### src/rtl/mnist_frame_streamer.sv
// mnist_frame_streamer: streams ROM images to the mnist_cnn classifier and scores its decisions against a label ROM
module mnist_frame_streamer #(
  parameter int PIXEL_W = 8,
  parameter int IMG_W = 28,
  parameter int IMG_H = 28,
  parameter int NUM_IMG = 100,
  parameter int ADDR_W = 17,
  parameter int CLASS_W = 4,
  parameter int TIMEOUT = 4096,
  localparam int PIX = IMG_W * IMG_H,
  localparam int LA_W = NUM_IMG > 1 ? $clog2(NUM_IMG) : 1,
  localparam int CNT_W = $clog2(NUM_IMG + 1)
) (
  input  logic               clk,
  input  logic               rst,
  input  logic               start,
  output logic               mem_en,
  output logic [ADDR_W-1:0]  mem_addr,
  input  logic [PIXEL_W-1:0] mem_rdata,
  output logic               lbl_en,
  output logic [LA_W-1:0]    lbl_addr,
  input  logic [CLASS_W-1:0] lbl_rdata,
  output logic [PIXEL_W-1:0] pixel,
  output logic               pixel_valid,
  input  logic               pixel_ready,
  output logic               cnn_rst,
  input  logic [CLASS_W-1:0] decision,
  input  logic               valid_out,
  output logic               result_valid,
  output logic [CLASS_W-1:0] result_class,
  output logic [CLASS_W-1:0] result_label,
  output logic               result_match,
  output logic [CNT_W-1:0]   img_index,
  output logic [CNT_W-1:0]   correct_count,
  output logic               busy,
  output logic               done,
  output logic               timeout_err,
  output logic               proto_err
);
  localparam int PW = $clog2(PIX + 1);
  localparam int TW = $clog2(TIMEOUT + 1);

  typedef enum logic [2:0] {IDLE, CLR, STREAM, WAIT_RES, LABEL, NEXT, DONE} state_t;

  state_t state, state_n;
  logic [PW-1:0] fetch_cnt, sent_cnt;
  logic [TW-1:0] tcnt;
  logic [ADDR_W-1:0] base;
  logic [PIXEL_W-1:0] f0, f1, head;
  logic [1:0] fc;
  logic rd_v, pop, last, res_v, to_hit, tflag, match, hit, start_run;
  logic [CLASS_W-1:0] cls, lbl;

  // returning ROM word bypasses the FIFO when it is empty, so the first pixel is valid the cycle it returns
  assign head = fc != 2'd0 ? f0 : mem_rdata;
  assign pixel_valid = state == STREAM && (fc != 2'd0 || rd_v);
  assign pixel = pixel_valid ? head : '0;
  assign pop = pixel_valid && pixel_ready;
  assign last = pop && sent_cnt == PW'(PIX - 1);
  assign to_hit = state == WAIT_RES && !valid_out && tcnt == TW'(TIMEOUT - 1);
  assign mem_en = state == STREAM && fetch_cnt < PW'(PIX) && fc + {1'b0, rd_v} < 2'd2;
  assign mem_addr = base + ADDR_W'(fetch_cnt);
  assign lbl_en = state == WAIT_RES && (valid_out || to_hit);
  assign lbl_addr = LA_W'(img_index);
  assign cnn_rst = rst || state == CLR;
  assign busy = state != IDLE;
  assign done = state == DONE;
  assign hit = !tflag && cls == lbl_rdata;
  assign start_run = state == IDLE && start;
  assign result_valid = res_v;
  assign result_class = cls;
  assign result_label = lbl;
  assign result_match = match;

  always_comb begin
    state_n = state;
    case (state)
      IDLE:     state_n = start ? CLR : IDLE;
      CLR:      state_n = STREAM;
      STREAM:   state_n = last ? WAIT_RES : STREAM;
      WAIT_RES: state_n = lbl_en ? LABEL : WAIT_RES;
      LABEL:    state_n = NEXT;
      NEXT:     state_n = img_index == CNT_W'(NUM_IMG - 1) ? DONE : CLR;
      DONE:     state_n = IDLE;
      default:  state_n = IDLE;
    endcase
  end

  always_ff @(posedge clk) begin
    if (rst) begin
      state <= IDLE;
      fetch_cnt <= '0;
      sent_cnt <= '0;
      tcnt <= '0;
      base <= '0;
      f0 <= '0;
      f1 <= '0;
      fc <= '0;
      rd_v <= 1'b0;
      res_v <= 1'b0;
      tflag <= 1'b0;
      cls <= '0;
      lbl <= '0;
      match <= 1'b0;
      img_index <= '0;
      correct_count <= '0;
      timeout_err <= 1'b0;
      proto_err <= 1'b0;
    end else begin
      state <= state_n;
      rd_v <= mem_en;
      res_v <= state == LABEL;
      fc <= state == CLR ? 2'd0 : fc + {1'b0, rd_v} - {1'b0, pop};
      f0 <= pop ? (fc == 2'd2 ? f1 : mem_rdata) : (fc == 2'd0 ? mem_rdata : f0);
      f1 <= !pop && fc == 2'd1 ? mem_rdata : f1;
      fetch_cnt <= state == CLR ? '0 : fetch_cnt + PW'(mem_en);
      sent_cnt <= state == CLR ? '0 : sent_cnt + PW'(pop);
      tcnt <= state == WAIT_RES ? tcnt + TW'(1) : '0;
      proto_err <= (proto_err && !start_run) || (valid_out && state != WAIT_RES);
      timeout_err <= (timeout_err && !start_run) || to_hit;
      if (start_run) begin
        img_index <= '0;
        correct_count <= '0;
        base <= '0;
      end
      if (lbl_en) begin
        cls <= valid_out ? decision : '0;
        tflag <= !valid_out;
      end
      if (state == LABEL) begin
        lbl <= lbl_rdata;
        match <= hit;
        correct_count <= correct_count + CNT_W'(hit);
      end
      if (state == NEXT) begin
        img_index <= img_index + CNT_W'(1);
        base <= base + ADDR_W'(PIX);
      end
    end
  end
endmodule
### config.mk
export PLATFORM = asap7
export DESIGN_NAME = mnist_frame_streamer
export DESIGN_NICKNAME = d
export VERILOG_FILES = /design/src/rtl/mnist_frame_streamer.sv
export SDC_FILE = /design/constraint.sdc
export NUM_CORES = 1
export LEC_CHECK = 0
export BUFFER_PORTS_ARGS = -buffer_cell BUFx2_ASAP7_75t_R
export CAP_MARGIN = 20
export CORE_UTILIZATION = 58
export CORNER = TC
export DETAILED_ROUTE_END_ITERATION = 7
export MAX_ROUTING_LAYER = M5
export PLACE_DENSITY = 0.8
export RECOVER_POWER = 50
export SLEW_MARGIN = 20
export SYNTH_ARGS = -nofsm -noshare
export SYNTH_HDL_FRONTEND = slang
export SYNTH_SLANG_ARGS = --single-unit
### constraint.sdc
# times in ps, capacitances in fF
create_clock -name clk -period 330 [get_ports clk]
set_input_delay 33 -clock clk [delete_from_list [all_inputs] [get_ports clk]]
set_output_delay 33 -clock clk [all_outputs]
set_load 3 [all_outputs]
==> flow_metrics.env <==
export IMPL_status="finished with violations"
export IMPL_violations="negative setup slack"
export IMPL_m3_length_um=751
export IMPL_synth_seq_area_share_pct=36.1
export IMPL_dp_hpwl_um=1080
export IMPL_core_um2=130
export IMPL_worstMarginPinSlew_ps=100
export IMPL_rsz0062_at_grt="yes"
export IMPL_fin_nets=731
export IMPL_dieArea_um2=182
export IMPL_critPathKind="reg -> out"
export IMPL_fin_cells=799
export IMPL_hold_viol=0
export IMPL_drtIter0Drc=140
export IMPL_first_global_vias=5417
export IMPL_ys_warn_count=1
export IMPL_routed_top_layer="M5"
export IMPL_synthTopCellsByArea="DFFHQNx1, OR3x1, BUFx2, NAND2x1, OA211x2"
export IMPL_grt_overflow_total=0
export IMPL_wire_per_inst_um=1.86
export IMPL_critPathMaxStageDelay_ps=70
export IMPL_worst_endpoint_arrival_ps=324
export IMPL_core_rowCount=42
export IMPL_n_antenna_cell=0
export IMPL_min_from="valid_out"
export IMPL_worstPathCellList="AO211x2 > AO221x1 > AO221x2 > AO21x1 > XNOR2x2 > BUFx6f"
export IMPL_cp_slowest_cell="DFFHQNx1"
export IMPL_peakVddDrop_mv=2.94
export IMPL_grt_use_total_pct=13.2
export IMPL_slew_headroom_pct=68.7
export IMPL_final_common_cell="BUFx2"
export IMPL_cp_startpoint="base[5]$_SDFFE_PP0P_"
export IMPL_grt_max_degree=30
export IMPL_p_leak_nw=91.5
export IMPL_via_count=5760
export IMPL_synth_largest_area_cell="DFFHQNx1"
export IMPL_ant_nets=0
export IMPL_post_route_min_period_ps=357
export IMPL_drive_above_1_share_pct=42.4
export IMPL_drtPass1Iterations=4
export IMPL_layout_common_cells="BUFx2, DFFHQNx1, INVx1"
export IMPL_path_max_fanout=7
export IMPL_max_cap_violations=0
export IMPL_grt_pass1_wl_um=2420
export IMPL_dp_cells=752
export IMPL_fmax_ghz=2.80
export IMPL_crit_path_start_kind="flip-flop"
export IMPL_htreeDepth=3
export IMPL_start_util_pct=59.1
export IMPL_syn_area_um2=76.7
export IMPL_gp_congestion=0.607
export IMPL_die_width_um=13.5
export IMPL_slew_violations=0
export IMPL_placed_cell_area_um2=84.2
export IMPL_cts_made_buffers=9
export IMPL_via_per_inst=7.21
export IMPL_syn_inst=606
export IMPL_p_per_area_nw_per_um2=7240
export IMPL_yosysTopAreaCellShare_pct=36.1
export IMPL_path_clk_slew_ps=27
export IMPL_cts_root_buf="BUFx4"
export IMPL_drc=0
export IMPL_fin_worst_skew_ps=4.61
export IMPL_ys_ff_latch=95
export IMPL_worstSkewPairLatency_ps=66
export IMPL_portBuffers=84
export IMPL_area_growth_pct=16.1
export IMPL_clockBufferDepth=2
export IMPL_cts_sinks=95
export IMPL_synth_nets=627
export IMPL_critPathCaptureType="output port"
export IMPL_cts_tree="built"
export IMPL_setup_viol=18
export IMPL_critPathRequiredTime_ps=297
export IMPL_setup_ws_ps=-27.4
export IMPL_final_area_um2=89.1
export IMPL_drt_m2_wl_um=551
export IMPL_io_pins=85
export IMPL_syn_avg_cell_area_um2=0.127
export IMPL_reg2reg_from="fetch_cnt[6]$_SDFF_PP0_"
export IMPL_m4RoutedLength_um=127
export IMPL_synthDistinctLibCells=33
export IMPL_min_path_type="in -> reg"
export IMPL_die_y_um=13.5
export IMPL_finalWirelength_um=1490
export IMPL_finalCritPeriodShare_pct=108
==> per-stage QoR <==
| step | hold slack, ps | setup WS [ps] | TNS, ps | util [%] | total power [mW] |
|---|---|---|---|---|---|
| finish | 10.7 | -27.4 | -353 | 68.6 | 0.645 |
| global route | 9.77 | -37.9 | -539 | 68.6 | 0.661 |
| CTS | 0.260 | -27.9 | -226 | 67.9 | 0.645 |
| detailed placement | 65.7 | 22.2 | 0 | 64.9 | 0.457 |
| global placement | 64.6 | 25.7 | 0 | 64.9 | 0.456 |
| floorplan | 44.9 | 12.3 | 0 | - | 0.438 |
==> report_power, final <==
| part | total, mW | internal (mW) | switching, mW |
|---|---|---|---|
| clock network | 0.198 | 0.0859 | 0.112 |
| logic | 0.0901 | 0.0398 | 0.0503 |
| registers | 0.357 | 0.350 | 0.00687 |
==> state kept, by name, indices dropped and copies added, names as in the netlist <==
register,flops
tflag,1
fetch_cnt,10
state,3
tcnt,13
result_class,4
img_index,7
timeout_err,1
sent_cnt,10
fc,2
result_label,4
f0,8
f1,8
result_valid,1
correct_count,7
base,13
rd_v,1
proto_err,1
result_match,1
==> cell usage after synthesis <==
master    instances
AOI21x1          17
AND5x1            4
AND4x1            4
AOI22x1           1
AOI211x1          2
OA22x2            1
DFFHQNx1         95
OR3x1            48
BUFx2            50
INVx1            57
AO21x2            1
OA21x2           21
OAI22x1           1
OR4x1            22
OA211x2          30
NOR3x1            4
AND3x1           31
OA31x2            1
NAND3x1           1
XOR2x2           15
OR2x2            13
AO22x1            3
OAI21x1          16
AND2x2           33
AO211x2           1
AO221x1          12
XNOR2x2          20
OR5x1             8
AO32x1            6
MAJx2             3
NOR2x1           28
NAND2x1          40
AO21x1           17
==> repair_timing <==
item,CTS,global route
hold endpoints to repair,10,5
resized for setup,22,7
hold buffers,10,5
setup buffers,10,5
setup endpoints to repair,19,19
pin swaps,11,5
cloned,0,1
==> critical path, delay by kind of cell, from the launching register on <==
| family | cells | cell delay, ps |
|---|---|---|
| compound gates | 4 | 132 |
| flops | 1 | 70 |
| xor+xnor | 1 | 36 |
| buf+inv | 1 | 18 |
==> cell families (layout without fill, tap and decap cells) <==
kind of cell	after synthesis	after routing	synth area share [%]
XOR/XNOR	35	35	7.31
buffers and inverters	107	216	8.00
adder cells (fa/ha/maj)	3	3	0.513
AND/OR/NAND/NOR	236	236	28.3
flip-flops	95	95	36.1
AO/OA/AOI/OAI	130	130	19.8
==> path summary, 6_finish.rpt <==
path | slack (ps) | cells past startpoint | to
worst max-delay path | -27 | 6 | mem_addr[11]
worst min-delay path | 11 | 4 | timeout_err$_SDFF_PP0_
worst max register to register | 22 | 8 | fetch_cnt[4]$_SDFF_PP0_
worst min register to register | 66 | 2 | correct_count[6]$_SDFFE_PP0P_
==> routing by layer <==
| metal | vias up | global-route usage (%) |
|---|---|---|
| M7 | - | - |
| M6 | 0 | - |
| M5 | 0 | 2.93 |
| M4 | 69 | 3.02 |
| M3 | 330 | 21.2 |
| M2 | 3058 | 22.0 |
| M1 | 2303 | - |
==> cell type report <==
type                    count  area, um^2
clock buffers              14        1.55
clock inverters             2       0.146
fillers                   655        40.8
inverters                  57        2.49
multi-input cells         404        43.1
flip-flops and latches     95        27.7
well taps                  84        2.45
repair buffers            143        11.7
(Power assumes the default switching activity.)
